### src/rtl/bram_arb_pkg.sv
// rtl/bram_arb_pkg.sv - shared types and constants for the BRAM port arbiter
package bram_arb_pkg;

  typedef enum logic [1:0] {
    ST_IDLE  = 2'd0,
    ST_LOCK0 = 2'd1,
    ST_LOCK1 = 2'd2
  } arb_state_e;

  localparam int ARB_ADDR_W = 11;
  localparam int ARB_DATA_W = 16;
  localparam int PERF_CNT_W = 16;

  // Requesters eligible for a grant in a given lock state.
  function automatic logic [1:0] lock_mask(input arb_state_e s);
    case (s)
      ST_LOCK0: lock_mask = 2'b01;
      ST_LOCK1: lock_mask = 2'b10;
      default:  lock_mask = 2'b11;
    endcase
  endfunction

endpackage

### src/rtl/bram_arb_rr2.sv
// rtl/bram_arb_rr2.sv - 2-way round-robin grant with last-granted pointer
module bram_arb_rr2 (
  input  logic       clk,
  input  logic       rst_n,
  input  logic [1:0] valid,
  input  logic [1:0] mask,
  input  logic       force_en,
  input  logic       force_last,
  output logic [1:0] grant
);

  logic       last_q;
  logic [1:0] cand;

  always_comb begin
    cand  = valid & mask;
    grant = cand;
    if (cand == 2'b11) grant = last_q ? 2'b01 : 2'b10;
  end

  // last_q resets to 1 so that req0 wins the first contended cycle.
  always_ff @(posedge clk or negedge rst_n) begin
    if (!rst_n)          last_q <= 1'b1;
    else if (force_en)   last_q <= force_last;
    else if (|grant)     last_q <= grant[1];
  end

endmodule

### src/rtl/bram_port_arbiter.sv
// rtl/bram_port_arbiter.sv - two-requester arbiter with lock/timeout in front of a single-port BRAM
// Optional grant counters enabled by BRAM_ARB_PERF_EN.
module bram_port_arbiter
  import bram_arb_pkg::*;
#(
  parameter int ADDR_W   = ARB_ADDR_W,
  parameter int DATA_W   = ARB_DATA_W,
  parameter int LOCK_MAX = 64
) (
  input  logic              clk,
  input  logic              rst_n,
  input  logic              req0_valid,
  output logic              req0_ready,
  input  logic              req0_we,
  input  logic              req0_lock,
  input  logic [ADDR_W-1:0] req0_addr,
  input  logic [DATA_W-1:0] req0_wdata,
  input  logic              req1_valid,
  output logic              req1_ready,
  input  logic              req1_we,
  input  logic              req1_lock,
  input  logic [ADDR_W-1:0] req1_addr,
  input  logic [DATA_W-1:0] req1_wdata,
  output logic              rsp0_valid,
  output logic [DATA_W-1:0] rsp0_rdata,
  output logic              rsp1_valid,
  output logic [DATA_W-1:0] rsp1_rdata,
  output logic [ADDR_W-1:0] bram_addr,
  output logic [DATA_W-1:0] bram_din,
  output logic              bram_we,
  input  logic [DATA_W-1:0] bram_dout,
  output logic              lock_timeout
`ifdef BRAM_ARB_PERF_EN
  ,
  input  logic                  perf_clr,
  output logic [PERF_CNT_W-1:0] grant_cnt0,
  output logic [PERF_CNT_W-1:0] grant_cnt1
`endif
);

  localparam int CNT_W = (LOCK_MAX > 2) ? $clog2(LOCK_MAX) : 1;
  localparam logic [CNT_W-1:0] CNT_MAX = CNT_W'(LOCK_MAX - 1);

  arb_state_e       state_q, state_d;
  logic [CNT_W-1:0] lock_cnt_q;
  logic [1:0]       grant;
  logic [1:0]       rsp_valid_q;
  logic             sel_we, sel_lock, in_lock, release_x, timeout;

  bram_arb_rr2 u_rr (
    .clk        (clk),
    .rst_n      (rst_n),
    .valid      ({req1_valid, req0_valid}),
    .mask       (lock_mask(state_q)),
    .force_en   (timeout),
    .force_last (state_q == ST_LOCK1),
    .grant      (grant)
  );

  assign req0_ready = grant[0];
  assign req1_ready = grant[1];

  always_comb begin
    sel_we    = 1'b0;
    sel_lock  = 1'b0;
    bram_addr = '0;
    bram_din  = '0;
    if (grant[0]) begin
      sel_we    = req0_we;
      sel_lock  = req0_lock;
      bram_addr = req0_addr;
      bram_din  = req0_wdata;
    end else if (grant[1]) begin
      sel_we    = req1_we;
      sel_lock  = req1_lock;
      bram_addr = req1_addr;
      bram_din  = req1_wdata;
    end
  end

  assign bram_we = sel_we;

  // While locked only the owner can be granted, so any grant is the owner's.
  always_comb begin
    in_lock   = (state_q != ST_IDLE);
    release_x = in_lock && (|grant) && !sel_lock;
    timeout   = in_lock && (lock_cnt_q == CNT_MAX) && !release_x;
    state_d   = state_q;
    case (state_q)
      ST_IDLE:  if ((|grant) && sel_lock) state_d = grant[1] ? ST_LOCK1 : ST_LOCK0;
      default:  if (release_x || timeout) state_d = ST_IDLE;
    endcase
  end

  assign lock_timeout = timeout;

  always_ff @(posedge clk or negedge rst_n) begin
    if (!rst_n) begin
      state_q     <= ST_IDLE;
      lock_cnt_q  <= '0;
      rsp_valid_q <= 2'b00;
    end else begin
      state_q     <= state_d;
      rsp_valid_q <= grant & {2{~sel_we}};
      if (state_q == ST_IDLE)       lock_cnt_q <= '0;
      else if (lock_cnt_q != CNT_MAX) lock_cnt_q <= lock_cnt_q + 1'b1;
    end
  end

  assign rsp0_valid = rsp_valid_q[0];
  assign rsp1_valid = rsp_valid_q[1];
  assign rsp0_rdata = rsp_valid_q[0] ? bram_dout : '0;
  assign rsp1_rdata = rsp_valid_q[1] ? bram_dout : '0;

`ifdef BRAM_ARB_PERF_EN
  always_ff @(posedge clk or negedge rst_n) begin
    if (!rst_n) begin
      grant_cnt0 <= '0;
      grant_cnt1 <= '0;
    end else if (perf_clr) begin
      grant_cnt0 <= '0;
      grant_cnt1 <= '0;
    end else begin
      if (grant[0] && (grant_cnt0 != '1)) grant_cnt0 <= grant_cnt0 + 1'b1;
      if (grant[1] && (grant_cnt1 != '1)) grant_cnt1 <= grant_cnt1 + 1'b1;
    end
  end
`endif

endmodule

### config.mk
export PLATFORM = asap7
export DESIGN_NAME = bram_port_arbiter
export DESIGN_NICKNAME = d
export VERILOG_FILES = /design/src/rtl/bram_arb_pkg.sv /design/src/rtl/bram_arb_rr2.sv /design/src/rtl/bram_port_arbiter.sv
export SDC_FILE = /design/constraint.sdc
export NUM_CORES = 1
export LEC_CHECK = 0
export BUFFER_PORTS_ARGS = -buffer_cell BUFx4_ASAP7_75t_R
export CORE_MARGIN = 1
export CORE_UTILIZATION = 39
export CORNER = BC
export DETAILED_ROUTE_END_ITERATION = 16
export PLACE_DENSITY = 0.95
export SLEW_MARGIN = 20
export SYNTH_ARGS = -nofsm -noshare
export SYNTH_HDL_FRONTEND = slang
export SYNTH_HIERARCHICAL = 1
export SYNTH_MINIMUM_KEEP_SIZE = 0
export SYNTH_SLANG_ARGS = --single-unit
### constraint.sdc
# times in ps, capacitances in fF
create_clock -name clk -period 625 [get_ports clk]
set_input_delay 125 -clock clk [delete_from_list [all_inputs] [get_ports clk]]
set_output_delay 125 -clock clk [all_outputs]
set_load 2 [all_outputs]
==> results by group, run 1 <==
Detailed routing
  – First-pass iteration count of the detailed router: 2
  – Vias/cell: 5.88
  – Routed WL per cell: 1.83 microns
  – Final WL: 593 microns
  – DRT iter0 DRCs: 44
  – DRC viols: 0
  – Via count: 1,904
  – Antenna Nets Post-Route: 0

Place
  – Port buffer count: 142
  – Post-DP Area: 31.7 sq um
  – Dpl ws: 168 ps
  – HPWL Detailed: 539 microns
  – RD Place Congestion: 0.560

Timing
  – Fin. max-slew vios: 0
  – Max_slew headroom: 52.2%
  – Worst-margin pin slew: 153 ps
  – RSZ-0062 raised after global routing: false
  – Tcrit/Tclk final: 73.7%
  – Setup Viol. Count Final: 0
  – Max Freq: 2170 MHz
  – Fin crit period: 461 ps
  – Final hold violations: 0
  – Setup ws final: 164 ps
  – Total negative slack: 0 ps
  – Clock Skew: 2.45 ps

Clock tree
  – H-tree levels: 1
  – Setup Buffers After CTS: 0
  – CTS buffer count: 3
  – Clock sink count: 11
  – Cts repair resizes: 0
  – CTS Hold Bufs: 0
  – TritonCTS clock tree: done
  – Clock-pin slew on the worst setup and hold paths: 15 ps
  – Worst-skew pair later-pin latency: 30 ps
  – Clk buf depth: 2
  – Root Buffer: BUFx2

Pwr
  – Seq pwr share: 15.8%
  – P_sw: 92.4 uW
  – Cell Pwr Density: 7610 nW/um^2
  – Switching Fraction: 37.8%
  – Logic pwr share: 73.3%
  – Clock share of power: 10.9%
  – Leakage power: 19.7 nW
  – Peak VDD IR: 2.12 mV
  – Pint: 152 uW

Hold path
  – Hold Startpoint: lock_cnt_q[5]$_DFFE_PN0P_
  – Hold path depth: 1
  – Worst Hold Class: reg2reg
  – Hold endpoint: lock_cnt_q[5]$_DFFE_PN0P_

Global route
  – Largest net degree at the start of global routing: 38
  – GRT overflow: 0
  – First-pass GRT wire length: 886 microns
  – GR Util All Layers: 9.97%
  – Vias in the first global route: 1,954

Outcome
  – Status: complete, no violations

Synth
  – Top cell type by total area after synthesis: DFFASRHQNx1
  – Top cells by count, synth: 34 x AND2x2, 28 x AO22x1, 11 x DFFASRHQNx1
  – Synth top area share: 25.8%
  – Sequential fraction of the synthesis area: 25.8%
  – Post-synth cell types: 25
  – Synth Instances: 133
  – Syn. warnings: 33
  – FFs w/ async S/R, synth: 100%
  – Syn_area_per_cell: 0.122 sq um
  – Yosys reg bits: 11
  – Top-count cell post-synth: AND2x2
  – Top post-synthesis cells by area: DFFASRHQNx1 26%, AO22x1 23%, AND2x2 18%, BUFx2 3.6%, NAND2x1 3.2%
  – Primary FF master, synth: DFFASRHQNx1
  – Synth Cell Area: 16.2 sq um

Critical path
  – Largest stage delay, worst path: 62 ps
  – Delay-heaviest family, CP: simple AND/OR/NAND/NOR gates
  – WS Path Type: in2out
  – Critical R2R Launch: state_q[1]$_DFFE_PN0P_
  – Slowest CP cell: NOR2x1
  – Register-to-Register Path Depth: 9
  – Crit-path cells: BUFx4, AND3x1, NOR2x1, INVx2, AND2x2, AO22x1, BUFx4
  – R2R Setup Slk: 326 ps
  – WP data arrival: 336 ps
  – Bufs and invs on worst path: 3
  – Crit-path most repeated cell: BUFx4
  – Crit start category: primary input
  – Required @ worst endpoint: 500 ps
  – Setup crit end kind: output pin
  – RR Endpoint: u_rr/last_q$_DFFE_PN1P_
  – Maximum fanout along the worst path: 37

Floorplanning
  – Die H: 8.44 microns
  – Full die area: 71.3 sq um
  – Die width: 8.44 microns
  – Ports: 143
  – Starting Density: 40.9%
  – Core area: 39.6 sq um
  – Rows: 23

Run
  – Max_cap viols: 0

Cells and area
  – Multi-input logic area: 10.8 sq um
  – Layout area overhead: 98.4%
  – Final Instance Area: 32.1 sq um
  – Post-layout util: 81.1%
  – Antenna diodes: 0
  – Final nets: 357
  – Register area: 4.17 sq um
  – Share of cells above drive strength 1: 69.1%
  – Fill cells: 199
-- layout make-up --
cell class / count / share of cell area [%]
timing repair buffer: 142 / 45.1
multi-input combinational: 101 / 33.5
sequential: 11 / 13.0
tap: 46 / 4.18
tie: 11 / 1.50
clock buffer: 4 / 1.41
inverter: 9 / 1.27
-- metrics by stage --
step | hold WS [ps] | total power [mW] | instances
after detailed placement | 47.5 | 0.219 | 320
after global placement | 46.3 | 0.218 | 320
after floorplan | 43.9 | 0.138 | 142
after global routing | 48.7 | 0.252 | 324
after CTS | 48.0 | 0.245 | 324
final | 47.9 | 0.244 | 324
-- cell usage in the layout (no fill, tap or decap), drive strengths merged, types with 3 or more instances in the layout --
master       n
BUF        146
AND2        34
AO22        28
DFFASRHQN   11
TIEHI       11
INV          9
NOR2         6
NAND2        6
AND3         4
OA211        3
OAI21        3
OA21         3
-- sequential cells by signal, summed over array words and instances, names as in the netlist --
signal	flops
lock_cnt_q	6
rsp_valid_q	2
state_q	2
u_rr/last_q	1
-- logic make-up after synthesis --
| kind of cell | synth area share, % |
|---|---|
| compound gates | 34.6 |
| xor+xnor | 1.98 |
| buf+inv | 7.21 |
| flops | 25.8 |
| other cells | 0.541 |
| simple gates | 29.9 |
-- worst max-delay path by stage --
stage | start | end | slack [ps] | cells after the start
finish | req1_valid | bram_addr[6] | 164 | 7
floorplan | req1_valid | bram_din[10] | 248 | 7
CTS | req1_valid | bram_din[7] | 168 | 7
detailed placement | req1_valid | bram_din[7] | 168 | 7
global route | req1_valid | bram_addr[0] | 154 | 7
global placement | req1_valid | bram_addr[1] | 170 | 7
-- routing by layer --
layer / global-route usage [%] / wire, microns / vias up
M1: - / - / 748
M2: 16.3 / 161 / 877
M3: 17.7 / 226 / 207
M4: 8.94 / 122 / 72
M5: 7.12 / 83 / 0
M6: 0 / 0 / 0
M7: 0 / 0 / -
-- power by group through the flow --
stage	registers, mW	logic [mW]	clock network (mW)
after detailed placement	0.0388	0.180	0
after global routing	0.0389	0.186	0.0274
after CTS	0.0384	0.180	0.0267
final	0.0385	0.179	0.0266
after floorplan	0.0358	0.102	0
after global placement	0.0389	0.179	0
No activity file was read; power rests on OpenSTA's default activity.
==> inputs of run 2 (changes only) <==
--- a/config.mk
+++ b/config.mk
@@ -5,12 +5,13 @@
 export SDC_FILE = /design/constraint.sdc
 export NUM_CORES = 1
 export LEC_CHECK = 0
+export ABC_AREA = 1
 export BUFFER_PORTS_ARGS = -buffer_cell BUFx4_ASAP7_75t_R
 export CORE_MARGIN = 1
-export CORE_UTILIZATION = 39
+export CORE_UTILIZATION = 35
 export CORNER = BC
 export DETAILED_ROUTE_END_ITERATION = 16
-export PLACE_DENSITY = 0.95
+export PLACE_DENSITY = 0.89
 export SLEW_MARGIN = 20
 export SYNTH_ARGS = -nofsm -noshare
 export SYNTH_HDL_FRONTEND = slang
==> constraint.sdc (replaced) <==
# times in ps, capacitances in fF
create_clock -name clk -period 400 [get_ports clk]
set_input_delay 80 -clock clk [delete_from_list [all_inputs] [get_ports clk]]
set_output_delay 80 -clock clk [all_outputs]
set_load 2 [all_outputs]
==> run 2 against run 1 <==
- clock power rose by 3%
- via count rose by 5.1%
- sequential power rose by 94%
- global-route usage fell by 1.5 points
- synthesized area rose by 15%
- hold slack got worse by 4.3 ps
- largest power group unchanged
==> results by group, run 2 <==
Synth
  – Synth Cell Area: 18.6 sq um (+15%)
  – FFs w/ async S/R, synth: 100% (unchanged)
  – Yosys reg bits: 11 (unchanged)
  – Simple-Gate Fraction of Synth Area: 34.7% (+4.8 points)
  – Adder-cell share of the synthesized area: 0% (unchanged)
  – Top post-synthesis cells by area: DFFASRHQNx1 22%, AO22x1 19%, NOR2x1 19%, INVx1 6.1%, NAND2x2 5.5%
  – XOR/XNOR Fraction of Synth Area: 1.73% (-0.25 points)
  – Primary FF master, synth: DFFASRHQNx1
  – Sequential fraction of the synthesis area: 22.5% (-3.3 points)
  – Top-count cell post-synth: NOR2x1
  – Post-synth cell types: 22 (-12%)
  – Compound-gate portion of the synthesized area: 28.8% (-5.8 points)
  – Synth top area share: 22.5% (-3.3 points)
  – Top cell type by total area after synthesis: DFFASRHQNx1
  – Syn_area_per_cell: 0.114 sq um (-6.4%)
  – Syn. warnings: 33 (unchanged)
  – Largest family of logic cells by synthesized area: simple AND/OR/NAND/NOR gates
  – Top cells by count, synth: 40 x NOR2x1, 27 x AO22x1, 26 x INVx1
  – Synth Instances: 163 (+23%)

Global route
  – Largest net degree at the start of global routing: 30 (-21%)
  – Vias in the first global route: 2,016 (+3.2%)
  – First-pass GRT wire length: 953 microns (+7.6%)
  – GRT overflow: 0 (unchanged)
  – GR Util All Layers: 8.48% (-1.5 points)

Clock tree
  – Cts repair resizes: 0 (unchanged)
  – TritonCTS clock tree: done
  – Worst-skew pair later-pin latency: 30 ps (about the same)
  – Setup Buffers After CTS: 0 (unchanged)
  – Clk buf depth: 2 (unchanged)
  – Root Buffer: BUFx2
  – Clock-pin slew on the worst setup and hold paths: 16 ps (about the same)
  – CTS Hold Bufs: 0 (unchanged)
  – H-tree levels: 1 (unchanged)
  – Clock sink count: 11 (unchanged)
  – CTS buffer count: 3 (unchanged)

Detailed routing
  – M2 Wirelength: 202 microns (+25%)
  – DRT iter0 DRCs: 32 (-27%)
  – Antenna Nets Post-Route: 0 (unchanged)
  – Final WL: 597 microns (+0.67%)
  – Top layer in use: M5
  – M3 wire len: 219 microns (-3.1%)
  – Vias/cell: 5.54 (-5.7%)
  – M4 Wirelength: 143 microns (+17%)
  – Routed WL per cell: 1.65 microns (-9.6%)
  – Via count: 2,001 (+5.1%)
  – DRC viols: 0 (unchanged)
  – First-pass iteration count of the detailed router: 2 (unchanged)

Critical path
  – Critical R2R Launch: state_q[0]$_DFFE_PN0P_
  – Required @ worst endpoint: 320 ps (-180 ps)
  – WS Path Type: reg2out
  – WP data arrival: 272 ps (-64 ps)
  – RR Endpoint: u_rr/last_q$_DFFE_PN1P_
  – Maximum fanout along the worst path: 27 (-27%)
  – Setup crit end kind: output pin
  – Crit start category: flop
  – Register-to-Register Path Depth: 14 (+5)
  – R2R Setup Slk: 129 ps (-197 ps)

Cells and area
  – Fill cells: 294 (+48%)
  – Final Instance Area: 34.5 sq um (+7.5%)
  – Commonest non-fill, non-tap cell in the layout: BUFx4
  – Post-layout util: 68.0% (-13 points)
  – Share of cells above drive strength 1: 55.7% (-13 points)
  – Multi-input logic area: 12.1 sq um (+13%)
  – Final nets: 388 (+8.7%)
  – Layout area overhead: 86.0%
  – Antenna diodes: 0 (unchanged)
  – Largest Register: lock_cnt_q
  – Register area: 4.17 sq um (unchanged)
  – Top Registers: lock_cnt_q: 6 flops, rsp_valid_q: 2 flops, state_q: 2 flops
  – Commonest non-fill, non-tap cells in the layout: 142 x BUFx4, 40 x NOR2x1, 27 x AO22x1
  – Max reg flops: 6 (unchanged)

Place
  – HPWL Detailed: 542 microns (+0.46%)
  – Dpl ws: 83.1 ps (-84.6 ps)
  – RD Place Congestion: 0.593 (+5.7%)
  – Post-DP Area: 34.2 sq um (+8.2%)
  – Port buffer count: 142 (unchanged)

Run
  – Max_cap viols: 0 (unchanged)

Floorplanning
  – Rows: 26 (+13%)
  – Starting Density: 36.5% (-4.4 points)
  – Full die area: 86.2 sq um (+21%)
  – Die H: 9.28 microns (+10%)
  – Die width: 9.28 microns (+10%)
  – Ports: 143 (unchanged)
  – Core area: 50.8 sq um (+28%)

Pwr
  – Logic pwr share: 75.4% (+2.1 points)
  – Leakage power: 19.7 nW (about the same)
  – Switching Fraction: 44.1% (+6.3 points)
  – Peak VDD IR: 3.45 mV (+62%)
  – Cell Pwr Density: 12,000 nW/um^2 (+58%)
  – Pint: 232 uW (+53%)
  – Clock share of power: 6.6% (-4.3 points)
  – P_sw: 183 uW (+98%)
  – Seq pwr share: 18.0% (+2.2 points)

Timing
  – Max_slew headroom: 60.1% (+7.9 points)
  – Fin crit period: 352 ps
  – Setup ws final: 48.2 ps (-116 ps)
  – RSZ-0062 raised after global routing: false
  – Worst-margin pin slew: 128 ps (-25.3 ps)
  – Tcrit/Tclk final: 87.9%
  – Clock Skew: 2.36 ps (-0.0971 ps)
  – Setup Viol. Count Final: 0 (unchanged)
  – Total negative slack: 0 ps (unchanged)
  – Max Freq: 2840 MHz
  – Fin. max-slew vios: 0 (unchanged)
  – Final hold violations: 0 (unchanged)

Hold path
  – Hold endpoint: lock_cnt_q[4]$_DFFE_PN0P_
  – Hold Startpoint: lock_cnt_q[5]$_DFFE_PN0P_
  – Hold path depth: 1 (unchanged)
  – Worst Hold Class: reg2reg

Outcome
  – Status: complete, no violations
==> run 2: area by class of cell <==
class / count / share of cell area, %
clock buffers: 4 / 0.845
inverters: 30 / 3.97
multi-input cells: 110 / 35.1
flip-flops and latches: 11 / 12.1
well taps: 52 / 4.39
tie cells: 11 / 1.39
repair buffers: 143 / 42.2
==> run 2: worst max path at each step <==
stage | start | to | slack (ps) | cells after the start
after global routing | state_q[0]$_DFFE_PN0P_ | bram_din[7] | 37 | 8
final | state_q[0]$_DFFE_PN0P_ | bram_din[11] | 48 | 8
after floorplan | state_q[0]$_DFFE_PN0P_ | bram_addr[0] | 117 | 9
after detailed placement | req1_valid | lock_timeout | 83 | 8
after global placement | req1_valid | lock_timeout | 87 | 8
after CTS | state_q[0]$_DFFE_PN0P_ | bram_addr[10] | 49 | 8
==> run 2: layer usage <==
layer  up-vias  track usage, %
M7           -               0
M6           0               0
M5           0            2.91
M4          41            8.73
M3         189            14.3
M2         970            16.3
M1         801               -
==> run 2: stage by stage <==
step | hold slack, ps | power (mW) | cells
detailed placement | 43.6 | 0.390 | 357
global placement | 43.1 | 0.388 | 357
global route | 45.1 | 0.431 | 361
finish | 43.7 | 0.415 | 361
floorplan | 42.0 | 0.259 | 172
CTS | 43.6 | 0.418 | 361
==> run 2: cell families (layout without fill, tap and decap cells) <==
| family | count (synthesis) | in the layout |
|---|---|---|
| AND/OR/NAND/NOR | 64 | 64 |
| AO/OA/AOI/OAI | 44 | 44 |
| buffers and inverters | 40 | 177 |
| flip-flops | 11 | 11 |
| other | 2 | 11 |
| XOR/XNOR | 2 | 2 |
==> run 2: power by group through the flow <==
stage,Clock (mW),Sequential (mW),Combinational [mW]
floorplan,0,0.0607,0.199
global placement,0,0.0756,0.313
detailed placement,0,0.0759,0.315
CTS,0.0279,0.0751,0.316
global route,0.0284,0.0761,0.326
finish,0.0273,0.0747,0.313
==> run 2: worst max-delay path: stages (launching register included) <==
cell,delay [ps]
DFFASRHQNx1,55
INVx1,18
NOR2x1,13
INVx1,19
NAND2x2,13
AOI21x1,31
NOR2x2,37
AO22x1,31
BUFx4,20
==> inputs of run 3 (changes only) <==
--- a/config.mk
+++ b/config.mk
@@ -10,6 +10,7 @@
 export CORE_MARGIN = 1
 export CORE_UTILIZATION = 35
 export CORNER = BC
+export CTS_BUF_LIST = BUFx16f_ASAP7_75t_R
 export DETAILED_ROUTE_END_ITERATION = 16
 export PLACE_DENSITY = 0.89
 export SLEW_MARGIN = 20
==> run 3 against run 2 <==
- combinational power about the same
- sequential power increased by 0.7%
- register-to-register slack improved by 2 ps
- fmax increased by 1.6%
- largest power group unchanged
==> results by group, run 3 (same netlist as run 2, synthesis figures left out) <==
Floorplanning
  – Core area: 50.8 sq um (unchanged)
  – Die width: 9.28 microns (unchanged)
  – Die H: 9.28 microns (unchanged)
  – Full die area: 86.2 sq um (unchanged)
  – Ports: 143 (unchanged)
  – Starting Density: 36.5% (unchanged)
  – Rows: 26 (unchanged)

Critical path
  – Setup crit end kind: output pin
  – Required @ worst endpoint: 320 ps (about the same)
  – Maximum fanout along the worst path: 27 (unchanged)
  – WS Path Type: reg2out
  – WP data arrival: 266 ps (-6 ps)
  – Crit start category: flop
  – R2R Setup Slk: 131 ps (+2 ps)

Place
  – RD Place Congestion: 0.593 (unchanged)
  – HPWL Detailed: 542 microns (unchanged)
  – Placed Cells: 357 (unchanged)
  – Port buffer count: 142 (unchanged)

Timing
  – Max Freq: 2890 MHz (+1.6%)
  – Fin crit period: 346 ps (-5.69 ps)
  – Clock Skew: 1.23 ps (-1.13 ps)
  – RSZ-0062 raised after global routing: false
  – Max_slew headroom: 60.2% (+0.080 points)
  – Total negative slack: 0 ps (unchanged)
  – Worst-margin pin slew: 127 ps (-0.255 ps)
  – Tcrit/Tclk final: 86.5% (-1.4 points)
  – Setup Viol. Count Final: 0 (unchanged)
  – Final hold violations: 0 (unchanged)
  – Fin. max-slew vios: 0 (unchanged)

Clock tree
  – Clk buf depth: 2 (unchanged)
  – H-tree levels: 1 (unchanged)
  – Setup Buffers After CTS: 0 (unchanged)
  – Root Buffer: BUFx16f
  – Clock sink count: 11 (unchanged)
  – CTS Hold Bufs: 0 (unchanged)
  – CTS buffer count: 3 (unchanged)
  – Cts repair resizes: 0 (unchanged)
  – Clock-pin slew on the worst setup and hold paths: 6 ps (-10 ps)
  – TritonCTS clock tree: done
  – Worst-skew pair later-pin latency: 27 ps (-3 ps)

Cells and area
  – Commonest non-fill, non-tap cell in the layout: BUFx4
  – Final nets: 388 (unchanged)
  – Antenna diodes: 0 (unchanged)
  – Layout area overhead: 89.9%
  – Fill cells: 283 (-3.7%)
  – Top Registers: lock_cnt_q: 6 flops, rsp_valid_q: 2 flops, state_q: 2 flops
  – Max reg flops: 6 (unchanged)
  – Finished Layout Cells: 361 (unchanged)
  – Largest Register: lock_cnt_q
  – Share of cells above drive strength 1: 55.3% (-0.32 points)
  – Commonest non-fill, non-tap cells in the layout: 142 x BUFx4, 40 x NOR2x1, 27 x INVx1, 27 x AO22x1

Detailed routing
  – First-pass iteration count of the detailed router: 3 (+1)
  – Final WL: 603 microns (+1.0%)
  – Vias/cell: 5.41 (-2.3%)
  – M2 Wirelength: 199 microns (-1.5%)
  – M3 wire len: 225 microns (+2.7%)
  – DRC viols: 0 (unchanged)
  – Routed WL per cell: 1.67 microns (+1.0%)
  – M4 Wirelength: 144 microns (+0.70%)
  – Antenna Nets Post-Route: 0 (unchanged)
  – DRT iter0 DRCs: 31 (-3.1%)
  – Via count: 1,954 (-2.3%)

Run
  – Max_cap viols: 0 (unchanged)

Global route
  – First-pass GRT wire length: 963 microns (+1.0%)
  – Vias in the first global route: 2,017 (+0.050%)
  – Largest net degree at the start of global routing: 30 (unchanged)
  – GRT overflow: 0 (unchanged)
  – GR Util All Layers: 8.61% (+0.13 points)

Pwr
  – Pwr Total: 478 uW (+15%)
  – Leakage power: 20.5 nW (+4.2%)
  – Cell Pwr Density: 13,600 nW/um^2 (+13%)
  – Peak VDD IR: 4.81 mV (+40%)

Hold path
  – Worst Hold Class: reg2reg

Outcome
  – Status: complete, no violations
run 3: changes by cell type in the layout (fill, tap and decap cells not counted), sizes merged:
cell	before	now
INV	30	31
BUF	147	146
run 3: routing by layer:
metal | share of wire, % | global-route usage [%]
M2 | 33 | 16.3
M3 | 37 | 14.7
M4 | 24 | 8.73
M5 | 5.5 | 3.06
M6 | 0 | 0
M7 | 0 | 0
run 3: per-stage QoR:
stage / cell area (sq um) / hold slack (ps) / util, % / setup slack, ps
after global routing: 35.2 / 45.3 / 69.4 / 44.0
final: 35.2 / 43.8 / 69.4 / 53.9
after detailed placement: 34.2 / 43.6 / 67.4 / 83.1
after global placement: 34.2 / 43.1 / 67.4 / 86.6
after floorplan: 19.0 / 42.0 / - / 117
after CTS: 35.2 / 43.8 / 69.4 / 55.3
run 3: worst max-delay path: stages, from the launching register on:
cell         delay [ps]
DFFASRHQNx1          52
INVx1                18
NOR2x1               13
INVx1                19
NAND2x2              13
AOI21x1              31
NOR2x2               36
AO22x1               31
BUFx4                20
run 3: worst paths after layout:
| kind | startpoint | endpoint | cells after the start |
|---|---|---|---|
| min in group asynchronous | rst_n | lock_cnt_q[5]$_DFFE_PN0P_ | 1 |
| min reg2reg | lock_cnt_q[5]$_DFFE_PN0P_ | lock_cnt_q[4]$_DFFE_PN0P_ | 1 |
| max in group asynchronous | rst_n | u_rr/last_q$_DFFE_PN1P_ | 1 |
| min | lock_cnt_q[5]$_DFFE_PN0P_ | lock_cnt_q[4]$_DFFE_PN0P_ | 1 |
| max | state_q[0]$_DFFE_PN0P_ | bram_din[11] | 8 |
| max reg2reg | state_q[0]$_DFFE_PN0P_ | u_rr/last_q$_DFFE_PN1P_ | 14 |
run 3: final cells by class:
type	instances	area (sq um)	area share, %
clock buffer	3	0.962	2.73
clock inverter	1	0.0437	0.124
inverter	30	1.37	3.89
multi-input combinational	110	12.1	34.4
sequential	11	4.17	11.8
tap	52	1.52	4.30
tie	11	0.481	1.37
timing repair buffer	143	14.6	41.4
run 3: power by group:
| part | switching [mW] | leakage [nW] | internal, mW |
|---|---|---|---|
| registers | 0.0276 | 1.16 | 0.0476 |
| logic | 0.142 | 18.4 | 0.172 |
| clock network | 0.0200 | 0.995 | 0.0688 |
